### src/rtl/shake_pkg.sv
// Shared types and constants for the SHAKE absorb datapath.
package shake_pkg;

    localparam int LANE_W = 64;

    typedef enum logic {
        SHAKE128 = 1'b0,
        SHAKE256 = 1'b1
    } shake_mode_e;

    // Rate in 64-bit lanes for each variant.
    localparam logic [4:0] RATE128 = 5'd21;
    localparam logic [4:0] RATE256 = 5'd17;

    localparam logic [7:0] PAD_DOMAIN = 8'h1F;
    localparam logic [7:0] PAD_FINAL  = 8'h80;

    typedef enum logic [2:0] {
        IDLE,
        LOAD_LEN,
        ABSORB,
        PERM,
        DONE
    } absorb_state_e;

    // Index of the last lane in a rate block for the given variant.
    function automatic logic [4:0] last_lane_idx(input shake_mode_e m);
        return (m == SHAKE256) ? (RATE256 - 5'd1) : (RATE128 - 5'd1);
    endfunction

endpackage

### src/rtl/absorb_ctrl_if.sv
// Message input stream: header word followed by 64-bit lanes, valid/ready handshake.
interface absorb_ctrl_if #(
    parameter int W = 64
) ();
    logic [W-1:0] din;
    logic         din_valid;
    logic         din_ready;

    modport master (
        output din,
        output din_valid,
        input  din_ready
    );

    modport slave (
        input  din,
        input  din_valid,
        output din_ready
    );
endinterface

### src/rtl/shake_pad_lane.sv
// Applies SHAKE padding to a single rate lane (purely combinational).
module shake_pad_lane
    import shake_pkg::*;
#(
    parameter int W = 64
) (
    input  logic [W-1:0] lane_in,
    input  logic [2:0]   rem_bytes,    // byte offset where the message ends in this lane
    input  logic         partial,      // message ends inside this lane
    input  logic         gen,          // message exhausted: lane is generated, not taken from input
    input  logic         pad_done_in,
    input  logic         last_lane,    // lane sits at index rate-1
    output logic [W-1:0] lane_out,
    output logic         pad_done_out,
    output logic         final_out
);

    // Domain byte placement, tail masking and the closing 0x80 on the last rate lane.
    always_comb begin
        lane_out     = lane_in;
        pad_done_out = pad_done_in;
        final_out    = 1'b0;

        if (gen) begin
            lane_out = '0;
            if (!pad_done_in) begin
                lane_out[7:0] = PAD_DOMAIN;
            end
            pad_done_out = 1'b1;
        end else if (partial) begin
            for (int b = 0; b < W / 8; b++) begin
                if (3'(b) >= rem_bytes) begin
                    lane_out[8*b +: 8] = 8'h00;
                end
            end
            lane_out[{rem_bytes, 3'b000} +: 8] = lane_out[{rem_bytes, 3'b000} +: 8] ^ PAD_DOMAIN;
            pad_done_out = 1'b1;
        end

        // A pad placed in this very lane also closes the block.
        if (last_lane && pad_done_out) begin
            lane_out[W-1 -: 8] = lane_out[W-1 -: 8] | PAD_FINAL;
            final_out          = 1'b1;
        end
    end

endmodule

### src/rtl/absorb_ctrl.sv
// Absorb-phase sequencer for the SHAKE core: length load, lane padding, permutation kicks.
module absorb_ctrl
    import shake_pkg::*;
#(
    parameter int LEN_W = 32,
    parameter int W     = 64
) (
    input  logic             clk,
    input  logic             rst,
    input  logic             start,
    input  logic             mode,
    absorb_ctrl_if.slave     din_if,
    output logic             cnt_load,
    output logic [LEN_W-1:0] cnt_load_val,
    output logic             cnt_en,
    output logic [LEN_W-1:0] cnt_step,
    input  logic [LEN_W-1:0] cnt_value,
    input  logic             cnt_last_word,
    input  logic             cnt_zero,
    output logic [W-1:0]     blk_word,
    output logic             blk_valid,
    output logic [4:0]       blk_idx,
    output logic             perm_start,
    input  logic             perm_done,
    output logic             absorb_done
);

    absorb_state_e state_q, state_d;
    shake_mode_e   mode_q, mode_d;
    logic [4:0]    lane_idx_q, lane_idx_d;
    logic          pad_done_q, pad_done_d;
    logic          final_q, final_d;
    logic [W-1:0]  blk_word_q, blk_word_d;
    logic          blk_valid_q, blk_valid_d;
    logic [4:0]    blk_idx_q, blk_idx_d;
    logic          perm_start_q, perm_start_d;

    logic          din_ready;
    logic          last_lane;
    logic          partial;
    logic [W-1:0]  pad_lane;
    logic          pad_done_new;
    logic          pad_final;

    assign last_lane = (lane_idx_q == last_lane_idx(mode_q));
    // cnt_value == 64 is a full last lane; anything below it ends inside the lane.
    assign partial   = cnt_last_word && (cnt_value != LEN_W'(W));

    shake_pad_lane #(
        .W (W)
    ) u_pad (
        .lane_in      (din_if.din),
        .rem_bytes    (cnt_value[5:3]),
        .partial      (partial),
        .gen          (cnt_zero),
        .pad_done_in  (pad_done_q),
        .last_lane    (last_lane),
        .lane_out     (pad_lane),
        .pad_done_out (pad_done_new),
        .final_out    (pad_final)
    );

    // Next-state and handshake/counter outputs.
    always_comb begin
        state_d      = state_q;
        mode_d       = mode_q;
        lane_idx_d   = lane_idx_q;
        pad_done_d   = pad_done_q;
        final_d      = final_q;
        blk_word_d   = blk_word_q;
        blk_valid_d  = 1'b0;
        blk_idx_d    = blk_idx_q;
        perm_start_d = 1'b0;
        din_ready    = 1'b0;
        cnt_load     = 1'b0;
        cnt_load_val = '0;
        cnt_en       = 1'b0;
        absorb_done  = 1'b0;

        case (state_q)
            IDLE: begin
                if (start) begin
                    mode_d  = shake_mode_e'(mode);
                    state_d = LOAD_LEN;
                end
            end
            LOAD_LEN: begin
                din_ready = 1'b1;
                if (din_if.din_valid) begin
                    cnt_load     = 1'b1;
                    // Lengths are whole bytes; the sub-byte bits are dropped.
                    cnt_load_val = {din_if.din[LEN_W-1:3], 3'b000};
                    lane_idx_d   = '0;
                    blk_idx_d    = '0;
                    pad_done_d   = 1'b0;
                    final_d      = 1'b0;
                    state_d      = ABSORB;
                end
            end
            ABSORB: begin
                din_ready = !cnt_zero;
                if (cnt_zero || din_if.din_valid) begin
                    cnt_en      = !cnt_zero;
                    blk_word_d  = pad_lane;
                    blk_valid_d = 1'b1;
                    blk_idx_d   = lane_idx_q;
                    lane_idx_d  = lane_idx_q + 5'd1;
                    pad_done_d  = pad_done_new;
                    if (last_lane) begin
                        final_d      = pad_final;
                        perm_start_d = 1'b1;
                        state_d      = PERM;
                    end
                end
            end
            PERM: begin
                if (perm_done) begin
                    if (final_q) begin
                        state_d = DONE;
                    end else begin
                        lane_idx_d = '0;
                        blk_idx_d  = '0;
                        state_d    = ABSORB;
                    end
                end
            end
            DONE: begin
                absorb_done = 1'b1;
                state_d     = IDLE;
            end
            default: state_d = IDLE;
        endcase
    end

    // State and lane registers; reset abandons any message in flight.
    always_ff @(posedge clk) begin
        if (rst) begin
            state_q      <= IDLE;
            mode_q       <= SHAKE128;
            lane_idx_q   <= '0;
            pad_done_q   <= 1'b0;
            final_q      <= 1'b0;
            blk_word_q   <= '0;
            blk_valid_q  <= 1'b0;
            blk_idx_q    <= '0;
            perm_start_q <= 1'b0;
        end else begin
            state_q      <= state_d;
            mode_q       <= mode_d;
            lane_idx_q   <= lane_idx_d;
            pad_done_q   <= pad_done_d;
            final_q      <= final_d;
            blk_word_q   <= blk_word_d;
            blk_valid_q  <= blk_valid_d;
            blk_idx_q    <= blk_idx_d;
            perm_start_q <= perm_start_d;
        end
    end

    assign din_if.din_ready = din_ready;
    assign cnt_step         = LEN_W'(W);
    assign blk_word         = blk_word_q;
    assign blk_valid        = blk_valid_q;
    assign blk_idx          = blk_idx_q;
    assign perm_start       = perm_start_q;

endmodule

### src/flat_wrapper.sv
// flat-port wrapper written by rule: the top's interface ports become plain ports
module absorb_ctrl_flat import shake_pkg::*;
#(
    parameter int LEN_W = 32,
    parameter int W     = 64
)
  (clk, rst, start, mode, cnt_load, cnt_load_val, cnt_en, cnt_step, cnt_value, cnt_last_word, cnt_zero, blk_word, blk_valid, blk_idx, perm_start, perm_done, absorb_done, din_if_din, din_if_din_valid, din_if_din_ready);
  absorb_ctrl_if #(.W(W)) din_if_i ();
  input  logic clk;
  input  logic rst;
  input  logic start;
  input  logic mode;
  output logic cnt_load;
  output logic [LEN_W-1:0] cnt_load_val;
  output logic cnt_en;
  output logic [LEN_W-1:0] cnt_step;
  input  logic [LEN_W-1:0] cnt_value;
  input  logic cnt_last_word;
  input  logic cnt_zero;
  output logic [W-1:0] blk_word;
  output logic blk_valid;
  output logic [4:0] blk_idx;
  output logic perm_start;
  input  logic perm_done;
  output logic absorb_done;
  input wire logic [$bits(din_if_i.din)-1:0] din_if_din;
  input wire logic [$bits(din_if_i.din_valid)-1:0] din_if_din_valid;
  output wire logic [$bits(din_if_i.din_ready)-1:0] din_if_din_ready;
  assign din_if_i.din = din_if_din;
  assign din_if_i.din_valid = din_if_din_valid;
  assign din_if_din_ready = din_if_i.din_ready;
  absorb_ctrl #(.LEN_W(LEN_W), .W(W)) u_core (.clk(clk), .rst(rst), .start(start), .mode(mode), .din_if(din_if_i), .cnt_load(cnt_load), .cnt_load_val(cnt_load_val), .cnt_en(cnt_en), .cnt_step(cnt_step), .cnt_value(cnt_value), .cnt_last_word(cnt_last_word), .cnt_zero(cnt_zero), .blk_word(blk_word), .blk_valid(blk_valid), .blk_idx(blk_idx), .perm_start(perm_start), .perm_done(perm_done), .absorb_done(absorb_done));
endmodule
### config.mk
export PLATFORM = asap7
export DESIGN_NAME = absorb_ctrl_flat
export DESIGN_NICKNAME = d
export VERILOG_FILES = /design/src/rtl/shake_pkg.sv /design/src/rtl/absorb_ctrl_if.sv /design/src/rtl/shake_pad_lane.sv /design/src/rtl/absorb_ctrl.sv /design/src/flat_wrapper.sv
export SDC_FILE = /design/constraint.sdc
export NUM_CORES = 1
export LEC_CHECK = 0
export ABC_AREA = 1
export BUFFER_PORTS_ARGS = -buffer_cell BUFx2_ASAP7_75t_R
export CAP_MARGIN = 10
export CORE_MARGIN = 1.5
export CORE_UTILIZATION = 40
export CORNER = BC
export CTS_CLUSTER_SIZE = 12
export DETAILED_ROUTE_END_ITERATION = 6
export PLACE_DENSITY = 0.75
export SLEW_MARGIN = 15
export SYNTH_ARGS = -nofsm -noshare
export SYNTH_HDL_FRONTEND = slang
export SYNTH_SLANG_ARGS = --single-unit
### constraint.sdc
# times in ps, capacitances in fF
create_clock -name clk -period 470 [get_ports clk]
set_input_delay 47 -clock clk [delete_from_list [all_inputs] [get_ports clk]]
set_output_delay 47 -clock clk [all_outputs]
set_load 5 [all_outputs]
# Yosys cells after proc, flatten, opt, wreduce, memory -nomap -nowiden
# Cells that the tools add are included.
classes:
  addsub: 2
  multipliers: 0
  div_mod_pow: 0
  magnitude_cmp: 7
  n_eq_ne: 12
  n_shift: 3
  mux: 60
  n_bitwise: 3
  reduce_logical: 15
ops:
  columns: ["op", "count"]
  rows:
  - ["2-to-1 mux 8 bit", 22]
  - ["2-to-1 mux 64 bit", 2]
  - ["bitwise mux 64 bit", 1]
  - ["2-to-1 mux 32 bit", 2]
  - ["variable shift 8 x 8 -> 64 bit (first input constant)", 1]
  - ["variable part select 64 x 7 -> 8 bit", 1]
  - ["variable part select 8 x 8 -> 64 bit", 1]
  - ["inequality test 32 x 7 -> 1 bit (second input constant)", 1]
  - ["2-to-1 mux 5 bit", 6]
  - ["one-hot mux 5 bit (3 select lines)", 2]
  - ["2-to-1 mux 3 bit", 7]
  - ["2-to-1 mux 1 bit", 14]
  - ["one-hot mux 3 bit (4 select lines)", 1]
  - ["inequality test 2 bit (second input constant)", 5]
  - ["AND reduction 5 bit", 2]
  - [">= comparator 3 bit (first input constant)", 3]
  - ["negation 6 -> 8 bit", 1]
  - ["equality test 3 x 2 -> 1 bit (second input constant)", 2]
  - [">= comparator 1 x 3 -> 1 bit (first input constant)", 2]
  - [">= comparator 2 x 3 -> 1 bit (first input constant)", 2]
  - ["one-hot mux 1 bit (2 select lines)", 3]
  - ["adder 5 x 1 -> 5 bit (second input constant)", 1]
  - ["equality test 5 bit", 1]
  - ["inverter 5 bit", 1]
  - ["15 further kinds", 18]
totals:
  reg_bits: 82
  latch_bits: 0
  mem_bits_rw: 0
  rom_bits: 0
  in_bits: 104
  out_inout_bits: 139
  word_cells: 111
  mem_count: 0

# Longest topological paths before layout
# Gate-level depths: netlist (run 1).
logic_depth:
  word_depth: 11
  depth_mapped: 11
  depth_no_buf: 10

# Hierarchy
# From an unflattened synthesis (run 1), not the netlist that was laid out.
hier_totals:
  hier_cells: 665
  area_unflattened_um2: 76.049
by_module_without_submodules:
  columns: ["mod", "instances", "cells_per_inst", "area_each_um2", "seq_area_each_um2"]
  rows:
  - ["absorb_ctrl", 1, 502, 59.734, 23.911]
  - ["shake_pad_lane", 1, 163, 16.315, 0.000]

# Least setup slack after synthesis (run 1)
# No wires, ideal clock.
synth_timing:
  kind: "flip-flop to flip-flop"
  start: "reg u_core.state_q[1]"
  end: "reg u_core.lane_idx_q[1]"
  setup_time_ps: 15.4
  t_arrival_ps: 210.9
  required_ps: 454.6
  path_slack_ps: 243.7
  path_stages_with_launch: 11
  path_buffers: 1
  period_less_slack_ps: 226.3
  cell_sequence: "DFFHQNx1 INVx3 AND3x4 AO21x2 NAND2x2 INVx3 NOR2x2 INVx3 BUFx6f OAI21x1 NOR2x1"
synth_between:
  elab_chain_cells: 3
  word_cells_on_any_way: 10
  classes_between: "eq/ne: 7; mux: 1; reduce/logical: 2"
synth_lines:
  columns: ["item", "line_no", "text"]
  rows:
  - ["start: declaration", "absorb_ctrl.sv:28", "absorb_state_e state_q, state_d;"]
  - ["start signal: assignment", "absorb_ctrl.sv:148", "state_q <= state_d;"]
  - ["equality test 3 x 2 -> 1 bit or equality test 3 x 1 -> 1 bit (tied branches)", "absorb_ctrl.sv:80", "case (state_q)"]
  - ["inequality test 2 bit (no line) (tied with other cells)", null, null]
  - ["AND reduction 5 bit (no line)", null, null]
  - ["end signal: assignment", "absorb_ctrl.sv:150", "lane_idx_q <= lane_idx_d;"]
  - ["end: declaration", "absorb_ctrl.sv:30", "logic [4:0] lane_idx_q, lane_idx_d;"]
# Several ways; a longest one is shown, not always the timed one.
# A chain may end at the register's enable or synchronous reset.

# Worst setup path in the final report (run 1)
layout_timing:
  start: "reg u_core.state_q[1]"
  end: "out cnt_en"
layout_between:
  elab_chain_cells: 2
layout_lines:
  columns: ["item", "line_no", "text"]
  rows:
  - ["equality test 3 x 2 -> 1 bit", "absorb_ctrl.sv:80", null]
  - ["2-to-1 mux 1 bit", "absorb_ctrl.sv:80", null]
  - ["end: declaration", "flat_wrapper.sv:15", "output logic cnt_en;"]
# Every way passes these cells.

==> results of run 1 <==
cell families (layout without fill, tap and decap cells):
logic type | count (synthesis) | after routing | synth area share
AND/OR/NAND/NOR | 237 | 237 | 0.291
buffers and inverters | 191 | 348 | 0.147
AO/OA/AOI/OAI | 165 | 165 | 0.240
flip-flops | 82 | 82 | 0.317
other | 2 | 35 | 0.00116
XOR/XNOR | 2 | 2 | 0.00425
power breakdown:
part / total [W] / switching (W) / internal (W)
registers: 0.000345 / 0.0000238 / 0.000321
clock network: 0.000236 / 0.000102 / 0.000135
logic: 0.000467 / 0.000312 / 0.000155
total: 0.00105 / 0.000437 / 0.000611
critical path, stage by stage (launching register included):
cell and delay (ps):
DFFHQNx1 57, INVx3 19, AND3x4 26, AND3x1 43, BUFx3 37, BUFx2 28
layer usage:
metal	global-route usage	wire length (um)	up-vias
M6	0	0	0
M1	-	-	2419
M3	0.142	783	392
M7	0	0	-
M2	0.181	747	2973
M5	0.0345	110	0
M4	0.0528	276	124
through the flow:
| stage | std cells | area, um2 |
|---|---|---|
| after floorplan | 712 | 77.0 |
| after global placement | 952 | 89.6 |
| after detailed placement | 953 | 89.9 |
| after CTS | 969 | 92.4 |
| after global routing | 969 | 92.4 |
| final | 969 | 92.4 |
final cells by class:
| type | count | area [um2] | share of cell area |
|---|---|---|---|
| inverters | 119 | 5.34 | 0.0578 |
| repair buffers | 213 | 15.8 | 0.171 |
| clock inverters | 3 | 0.248 | 0.00268 |
| well taps | 100 | 2.92 | 0.0316 |
| multi-input cells | 404 | 40.4 | 0.437 |
| clock buffers | 13 | 2.26 | 0.0245 |
| tie cells | 35 | 1.53 | 0.0166 |
| flip-flops and latches | 82 | 23.9 | 0.259 |
sequential cells by signal, summed over array words and instances, names as in the netlist:
register and cells:
u_core.lane_idx_q 5, u_core.blk_word 64, u_core.blk_valid 1, u_core.pad_done_q 1
u_core.mode_q 1, u_core.state_q 3, u_core.blk_idx 5, u_core.final_q 1
u_core.perm_start 1
cell usage after synthesis, drive strengths merged:
cell type,count
AND2,12
OAI21,30
AOI21,86
NOR3,4
TIEHI,1
TIELO,1
INV,119
NAND2,112
BUF,72
AND3,45
NAND3,5
OR3,4
OR5,1
DFFHQN,82
NOR2,49
OA21,17
AND4,2
OA211,1
XOR2,2
OR4,3
AO21,31
placed cells by master, fill, tap and decap left out, types with 3 or more instances in the layout:
cell / n
OR4x1: 3
NOR2x2: 3
NAND3x1: 5
BUFx3: 5
INVx2: 3
BUFx12: 3
BUFx4: 9
INVx1: 113
OA21x2: 17
INVx3: 5
NAND2x2: 3
AO21x1: 29
AND3x1: 44
NOR3x1: 4
OR3x1: 4
TIELOx1: 34
DFFHQNx1: 82
NAND2x1: 109
NOR2x1: 46
AOI21x1: 86
BUFx2: 207
OAI21x1: 30
AND2x2: 12
final timing paths:
| check | startpoint | end | slack [ps] | cells past startpoint |
|---|---|---|---|---|
| worst max-delay path | u_core.state_q[1]$_SDFFE_PP0P_ | cnt_en | 156 | 5 |
| worst min-delay path | din_if_din[53] | u_core.blk_word[53]$_SDFFE_PP0P_ | 12 | 3 |
| worst max register to register | u_core.state_q[1]$_SDFFE_PP0P_ | u_core.blk_word[48]$_SDFFE_PP0P_ | 164 | 7 |
| worst min register to register | u_core.blk_word[28]$_SDFFE_PP0P_ | u_core.blk_word[28]$_SDFFE_PP0P_ | 46 | 2 |
==> flow_metrics.py, run 1 <==
metrics = {
    "cells_and_area": {
        "fillers": 1060,
        "area_delta_synth_final_pct": 22.3,
        "final_util": 0.499,
        "diodes": 0,
        "nNetsFinal": 968,
        "drive_gt1_frac": 0.318,
    },
    "place": {
        "gp_congestion": 0.553,
        "io_buffer_count": 207,
        "pre_cts_ws_ps": 152,
        "place_hpwl_um": 1540,
    },
    "route": {
        "wl_per_cell_um": 1.98,
        "firstDrtPassIters": 2,
        "ant_nets": 0,
        "drt_iter0_markers": 100,
        "via_per_inst": 6.10,
        "via_count": 5908,
        "wl_um": 1920,
        "post-route-drc-count": 0,
    },
    "synthesis": {
        "yosysWarnings": 1,
        "syn_area_per_cell_um2": 0.111,
        "ys_seq_area_frac": 0.317,
        "synth-seq-cells": 82,
        "synthDistinctLibCells": 30,
        "syn_area_um2": 75.5,
        "yosysTopAreaCellShare": 0.317,
        "synth_top_area_cell": "DFFHQNx1",
        "synth_area_leaders": "DFFHQNx1 (32%), AOI21x1 (13%), NAND2x1 (13%), INVx1 (6.5%), BUFx2 (5.7%)",
        "syn_inst": 679,
    },
    "worst_setup_path": {
        "crit_type": "reg2out",
        "crit_fanout": 14,
        "worstPathRequired_ps": 423,
        "cp-start-kind": "register",
        "worstPathArrival_ps": 267,
        "crit_path_end_kind": "output pin",
    },
    "global_routing": {
        "grt_pass1_vias": 5702,
        "grt_usage": 0.0828,
        "grt-ovfl-total": 0,
        "grt_max_degree": 45,
        "grt_pass1_wl_um": 2960,
    },
    "die": {
        "start_util": 0.408,
        "ioPinCount": 243,
        "die_height_um": 16.7,
        "dieWidth_um": 16.7,
        "core_um2": 185,
        "dieArea_um2": 280,
        "rows": 50,
    },
    "timing": {
        "slew_headroom": 0.414,
        "fmax_ghz": 3.18,
        "layout_setup_ws_ps": 156,
        "slew_violations": 0,
        "tightest_slew_ps": 187,
        "period_share": 0.668,
        "period_needed_ps": 314,
        "grt_setup_unrepaired": "false",
        "holdWs_ps": 11.5,
        "hold_viol": 0,
        "fin_skew_ps": 2.78,
        "finalSetupTns_ps": 0,
        "setup_viol": 0,
    },
    "pwr": {
        "p_per_area_nw_per_um2": 11400,
        "power_leakage_nw": 56.4,
        "max-vdd-ir-drop_mv": 3.02,
        "p_total_w": 0.00105,
    },
    "clocking": {
        "clk_pin_slew_ps": 20,
        "cts_root_buf": "BUFx4",
        "cts_setup_buffers": 0,
        "clock_sinks": 82,
        "clk_latency_ps": 49,
        "cts_tree": "built",
        "cts_buffer_depth": 2,
        "cts_resized": 0,
        "cts_buffers": 9,
        "htreeDepth": 3,
        "cts_hold_buf": 0,
    },
    "min_path": {
        "hold_path.class": "in2reg",
    },
    "job": {
        "max-cap-violations": 0,
    },
    "run_status": {
        "run_status": "finished, final reports clean",
    },
}
Note: power is estimated with default switching activity, not from simulation.
==> inputs of run 2 (changes only) <==
==> constraint.sdc (replaced) <==
# times in ps, capacitances in fF
create_clock -name clk -period 310 [get_ports clk]
set_input_delay 31 -clock clk [delete_from_list [all_inputs] [get_ports clk]]
set_output_delay 31 -clock clk [all_outputs]
set_load 5 [all_outputs]
==> flow_metrics.py, run 2 (synthesis gave the netlist of run 1 again) <==
metrics = {
    "worst_setup_path": {
        "r2r_start": "u_core.state_q[1]$_SDFFE_PP0P_",
        "rrSetupSlack_ps": 55,
        "crit_slowest_cell": "DFFHQNx1",
        "cp_num_cells": 5,
        "worstPathRequired_ps": 279,
        "critPathBufInv": 3,
        "cp-start-kind": "register",
        "crit_chain": "INVx3 > AND3x4 > AND3x1 > BUFx3 > BUFx2",
        "rr_endpoint": "u_core.blk_word[48]$_SDFFE_PP0P_",
        "slowest_delay_ps": 57,
        "crit_path_end_kind": "output pin",
        "worstPathArrival_ps": 252,
        "crit_family": "buffers and inverters",
        "crit_fanout": 18,
        "critPathCapture": "cnt_en",
        "cp-startpoint": "u_core.state_q[1]$_SDFFE_PP0P_",
        "rr_worst_depth": 7,
        "crit_type": "reg2out",
    },
    "run_status": {
        "run_status": "finished, final reports clean",
    },
    "cells_and_area": {
        "largest_register_ffs": 64,
        "nNetsFinal": 1008,
        "area_delta_synth_final_pct": 25.4,
        "drive_gt1_frac": 0.347,
        "final_common_cell": "BUFx2",
        "diodes": 0,
        "fin_cells": 1008,
        "most-common-layout-cells": "BUFx2 (243), INVx1 (113), NAND2x1 (109)",
        "fillers": 1018,
    },
    "timing": {
        "hold_viol": 0,
        "slew_headroom": 0.642,
        "period_share": 0.914,
        "tightest_slew_ps": 115,
        "slew_violations": 0,
        "holdWs_ps": 5.87,
        "fin_skew_ps": 2.65,
        "finalSetupTns_ps": 0,
        "period_needed_ps": 283,
        "grt_setup_unrepaired": "false",
        "fmax_ghz": 3.53,
        "setup_viol": 0,
    },
    "route": {
        "ant_nets": 0,
        "wl_um": 1930,
        "drt_iter0_markers": 87,
        "via_count": 6076,
        "wl_m3_um": 787,
        "wirelength_m2_um": 756,
        "wl_m4_um": 270,
        "post-route-drc-count": 0,
        "firstDrtPassIters": 4,
        "wl_per_cell_um": 1.92,
        "via_per_inst": 6.03,
    },
    "clocking": {
        "cts_setup_buffers": 0,
        "clk_latency_ps": 47,
        "cts_tree": "built",
        "clk_pin_slew_ps": 18,
        "cts_resized": 0,
        "clock_sinks": 82,
        "htreeDepth": 3,
        "cts_buffer_depth": 2,
        "cts_root_buf": "BUFx4",
        "cts_buffers": 9,
    },
    "min_path": {
        "hold_path.class": "in2reg",
        "holdPathStages": 4,
    },
    "place": {
        "io_buffer_count": 207,
        "dp_cells": 957,
        "gp_congestion": 0.552,
        "place_hpwl_um": 1570,
    },
    "global_routing": {
        "grt_usage": 0.0829,
        "grt_max_degree": 32,
        "grt_pass1_wl_um": 2970,
        "grt_pass1_vias": 5851,
        "grt-ovfl-total": 0,
    },
    "die": {
        "die_height_um": 16.7,
        "dieWidth_um": 16.7,
        "start_util": 0.408,
        "rows": 50,
        "ioPinCount": 243,
        "core_um2": 185,
        "dieArea_um2": 280,
    },
    "pwr": {
        "power_leakage_nw": 57.8,
        "p_per_area_nw_per_um2": 16100,
        "max-vdd-ir-drop_mv": 3.67,
    },
    "job": {
        "max-cap-violations": 0,
    },
}
[run 2: area by class of cell]
class,count,area (um2),area share
sequential,82,23.9,0.252
timing repair buffer,253,18.8,0.198
tie,35,1.53,0.0162
inverter,119,5.34,0.0563
clock buffer,15,1.85,0.0196
multi-input combinational,404,40.4,0.427
tap,100,2.92,0.0308
[run 2: through the flow]
| step | setup slack (ps) | cell area, um2 | utilization | total power (W) |
|---|---|---|---|---|
| 2_1_floorplan | 83.7 | 77.0 | - | 0.00113 |
| 3_3_place_gp | 50.1 | 90.2 | 0.487 | 0.00126 |
| 3_5_place_dp | 44.4 | 90.2 | 0.487 | 0.00126 |
| 4_1_cts | 26.0 | 94.6 | 0.511 | 0.00154 |
| 5_1_grt | 16.5 | 94.7 | 0.511 | 0.00158 |
| 6_report | 26.7 | 94.7 | 0.511 | 0.00153 |
[run 2: layer usage]
layer  vias to the layer above  part of all wire  GRT usage
M7                           -                 0          0
M6                           0                 0          0
M5                           0             0.061     0.0329
M4                         123              0.14     0.0535
M3                         417              0.41      0.143
M2                        3038              0.39      0.181
M1                        2498                 -          -
[run 2: repair_timing]
item	in CTS	in global routing
endpoints found under the setup margin	0	0
endpoints found under the hold margin	35	1
hold buffers	35	1
[run 2: worst reg2reg max path, delay by kind of cell, from the launching register on]
family,cells,stage delay (ps)
DFF,1,57
buffers and inverters,3,67
AOI/OAI and AO/OA,3,102
and+or+nand+nor,1,27
[run 2: worst min path at each step]
stage | end | slack, ps | startpoint
detailed placement | u_core.blk_word[24]$_SDFFE_PP0P_ | 45 | u_core.blk_word[24]$_SDFFE_PP0P_
finish | u_core.blk_word[45]$_SDFFE_PP0P_ | 6 | din_if_din[45]
global placement | u_core.blk_word[25]$_SDFFE_PP0P_ | 45 | u_core.blk_word[25]$_SDFFE_PP0P_
floorplan | u_core.blk_word[56]$_SDFFE_PP0P_ | 35 | din_if_din[56]
CTS | u_core.blk_word[31]$_SDFFE_PP0P_ | 0.3 | din_if_din[31]
global route | u_core.blk_word[46]$_SDFFE_PP0P_ | 3 | din_if_din[46]
[run 2: power breakdown]
| part | leakage, nW | internal [W] | switching (W) |
|---|---|---|---|
| Clock | 1.49 | 0.000144 | 0.000137 |
| Combinational | 42.8 | 0.000248 | 0.000476 |
| Sequential | 13.5 | 0.000488 | 0.0000360 |
==> inputs of run 3 (changes only) <==
--- a/config.mk
+++ b/config.mk
@@ -6,14 +6,13 @@
 export NUM_CORES = 1
 export LEC_CHECK = 0
 export ABC_AREA = 1
-export BUFFER_PORTS_ARGS = -buffer_cell BUFx2_ASAP7_75t_R
 export CAP_MARGIN = 10
-export CORE_MARGIN = 1.5
 export CORE_UTILIZATION = 40
 export CORNER = BC
-export CTS_CLUSTER_SIZE = 12
+export CTS_CLUSTER_SIZE = 25
 export DETAILED_ROUTE_END_ITERATION = 6
-export PLACE_DENSITY = 0.75
+export DONT_BUFFER_PORTS = 1
+export PLACE_DENSITY = 0.63
 export SLEW_MARGIN = 15
 export SYNTH_ARGS = -nofsm -noshare
 export SYNTH_HDL_FRONTEND = slang
==> flow_metrics.py, run 3 (synthesis gave the netlist of run 1 again) <==
metrics = {
    "timing": {
        "slew_violations": 0,
        "period_needed_ps": 277,
        "finalSetupTns_ps": 0,
        "setup_viol": 0,
        "slew_headroom": 0.452,
        "tightest_slew_ps": 175,
        "fmax_ghz": 3.61,
        "hold_viol": 0,
        "layout_setup_ws_ps": 32.8,
        "grt_setup_unrepaired": "false",
        "period_share": 0.894,
        "fin_skew_ps": 4.11,
    },
    "clocking": {
        "clock_sinks": 82,
        "cts_buffer_depth": 2,
        "cts_tree": "built",
        "cts_hold_buf": 102,
        "clk_latency_ps": 49,
        "cts_buffers": 9,
        "cts_root_buf": "BUFx4",
        "cts_setup_buffers": 0,
        "htreeDepth": 3,
        "clk_pin_slew_ps": 20,
    },
    "route": {
        "via_count": 5615,
        "post-route-drc-count": 0,
        "wl_per_cell_um": 2.11,
        "ant_nets": 0,
        "wl_um": 1820,
        "firstDrtPassIters": 4,
        "via_per_inst": 6.51,
        "drt_iter0_markers": 91,
    },
    "cells_and_area": {
        "multi_input_area_um2": 40.4,
        "seq_area_um2": 23.9,
        "area_delta_synth_final_pct": 12.0,
        "diodes": 0,
        "nNetsFinal": 862,
        "fillers": 955,
        "largest_register_ffs": 64,
        "drive_gt1_frac": 0.223,
        "final_common_cell": "INVx1",
        "fin_cells": 863,
        "most-common-layout-cells": "INVx1 (113), NAND2x1 (109), BUFx2 (103)",
    },
    "worst_setup_path": {
        "crit_chain": "INVx3 > AND3x4 > AND3x1 > BUFx3",
        "crit_slowest_cell": "DFFHQNx1",
        "worstPathRequired_ps": 279,
        "rrSetupSlack_ps": 34,
        "slowest_delay_ps": 57,
        "worstPathArrival_ps": 246,
        "crit_path_end_kind": "output pin",
        "crit_type": "reg2out",
        "rr_endpoint": "u_core.blk_word[5]$_SDFFE_PP0P_",
        "r2r_start": "u_core.state_q[1]$_SDFFE_PP0P_",
        "cp-start-kind": "register",
        "rr_worst_depth": 8,
        "crit_fanout": 13,
    },
    "min_path": {
        "hold_path_end": "u_core.blk_word[42]$_SDFFE_PP0P_",
        "hold_path_startpoint": "din_if_din[42]",
        "holdPathStages": 4,
        "hold_path.class": "in2reg",
    },
    "global_routing": {
        "grt_usage": 0.0889,
        "grt_pass1_wl_um": 2790,
        "grt_pass1_vias": 5784,
        "grt_max_degree": 76,
        "grt-ovfl-total": 0,
    },
    "die": {
        "dieWidth_um": 15.7,
        "die_height_um": 15.7,
        "start_util": 0.409,
        "dieArea_um2": 248,
        "core_um2": 184,
        "rows": 50,
        "ioPinCount": 243,
    },
    "pwr": {
        "p_per_area_nw_per_um2": 17800,
        "max-vdd-ir-drop_mv": 4.98,
        "power_leakage_nw": 51.1,
        "p_total_w": 0.00151,
    },
    "place": {
        "io_buffer_count": 0,
        "pre_cts_ws_ps": 50.7,
        "dp_cells": 745,
        "gp_congestion": 0.568,
        "place_hpwl_um": 1350,
    },
    "job": {
        "max-cap-violations": 0,
    },
    "run_status": {
        "run_status": "finished, final reports clean",
    },
}
## run 3: cell count changes in the layout (fill, tap and decap cells not counted)
cell,previous run,this run
BUFx2,243,103
BUFx4f,4,0
BUFx3,7,4
INVx3,3,4
BUFx24,0,2
BUFx8,0,1
BUFx6f,3,1
## run 3: critical path: cells and delay by family (launching register included)
family | cells | cell delay (ps)
and+or+nand+nor | 2 | 72
buffers and inverters | 2 | 61
DFF | 1 | 57
## run 3: layer usage
metal | up-vias | routed length, um | track usage
M1 | 2207 | - | -
M2 | 2879 | 651 | 0.177
M3 | 389 | 807 | 0.171
M4 | 138 | 234 | 0.0530
M5 | 2 | 127 | 0.0358
M6 | 0 | 0 | 0
M7 | - | 0 | 0
## run 3: cell type report
class                   instances  share of cell area
clock buffers                  15              0.0284
clock inverters                 1            0.000862
inverters                     119              0.0631
multi-input cells             404               0.478
tie cells                      35              0.0181
well taps                     100              0.0345
flip-flops and latches         82               0.283
repair buffers                107              0.0950
## run 3: report_power, final
part | internal, W | switching, W | leakage (nW)
Sequential | 0.000488 | 0.0000365 | 13.5
Clock | 0.000208 | 0.000145 | 2.19
Combinational | 0.000181 | 0.000449 | 35.4
## run 3: stage by stage
stage | util | hold WS (ps) | instance area (um2)
3_3_place_gp | 0.404 | 34.0 | 74.6
2_1_floorplan | - | 35.0 | 77.0
4_1_cts | 0.459 | 0.328 | 84.6
5_1_grt | 0.459 | 0.214 | 84.6
3_5_place_dp | 0.404 | 35.9 | 74.6
6_report | 0.459 | 1.74 | 84.6
## run 3: worst max path at each step
stage	to	startpoint	cells past startpoint	slack, ps
finish	cnt_en	u_core.state_q[1]$_SDFFE_PP0P_	4	33
global route	u_core.blk_word[6]$_SDFFE_PP0P_	u_core.state_q[1]$_SDFFE_PP0P_	8	20
CTS	cnt_en	u_core.state_q[1]$_SDFFE_PP0P_	4	32
detailed placement	u_core.blk_word[5]$_SDFFE_PP0P_	u_core.state_q[1]$_SDFFE_PP0P_	7	51
global placement	u_core.blk_word[55]$_SDFFE_PP0P_	cnt_value[4]	8	54
floorplan	u_core.lane_idx_q[1]$_SDFFE_PP0P_	u_core.state_q[1]$_SDFFE_PP0P_	10	84
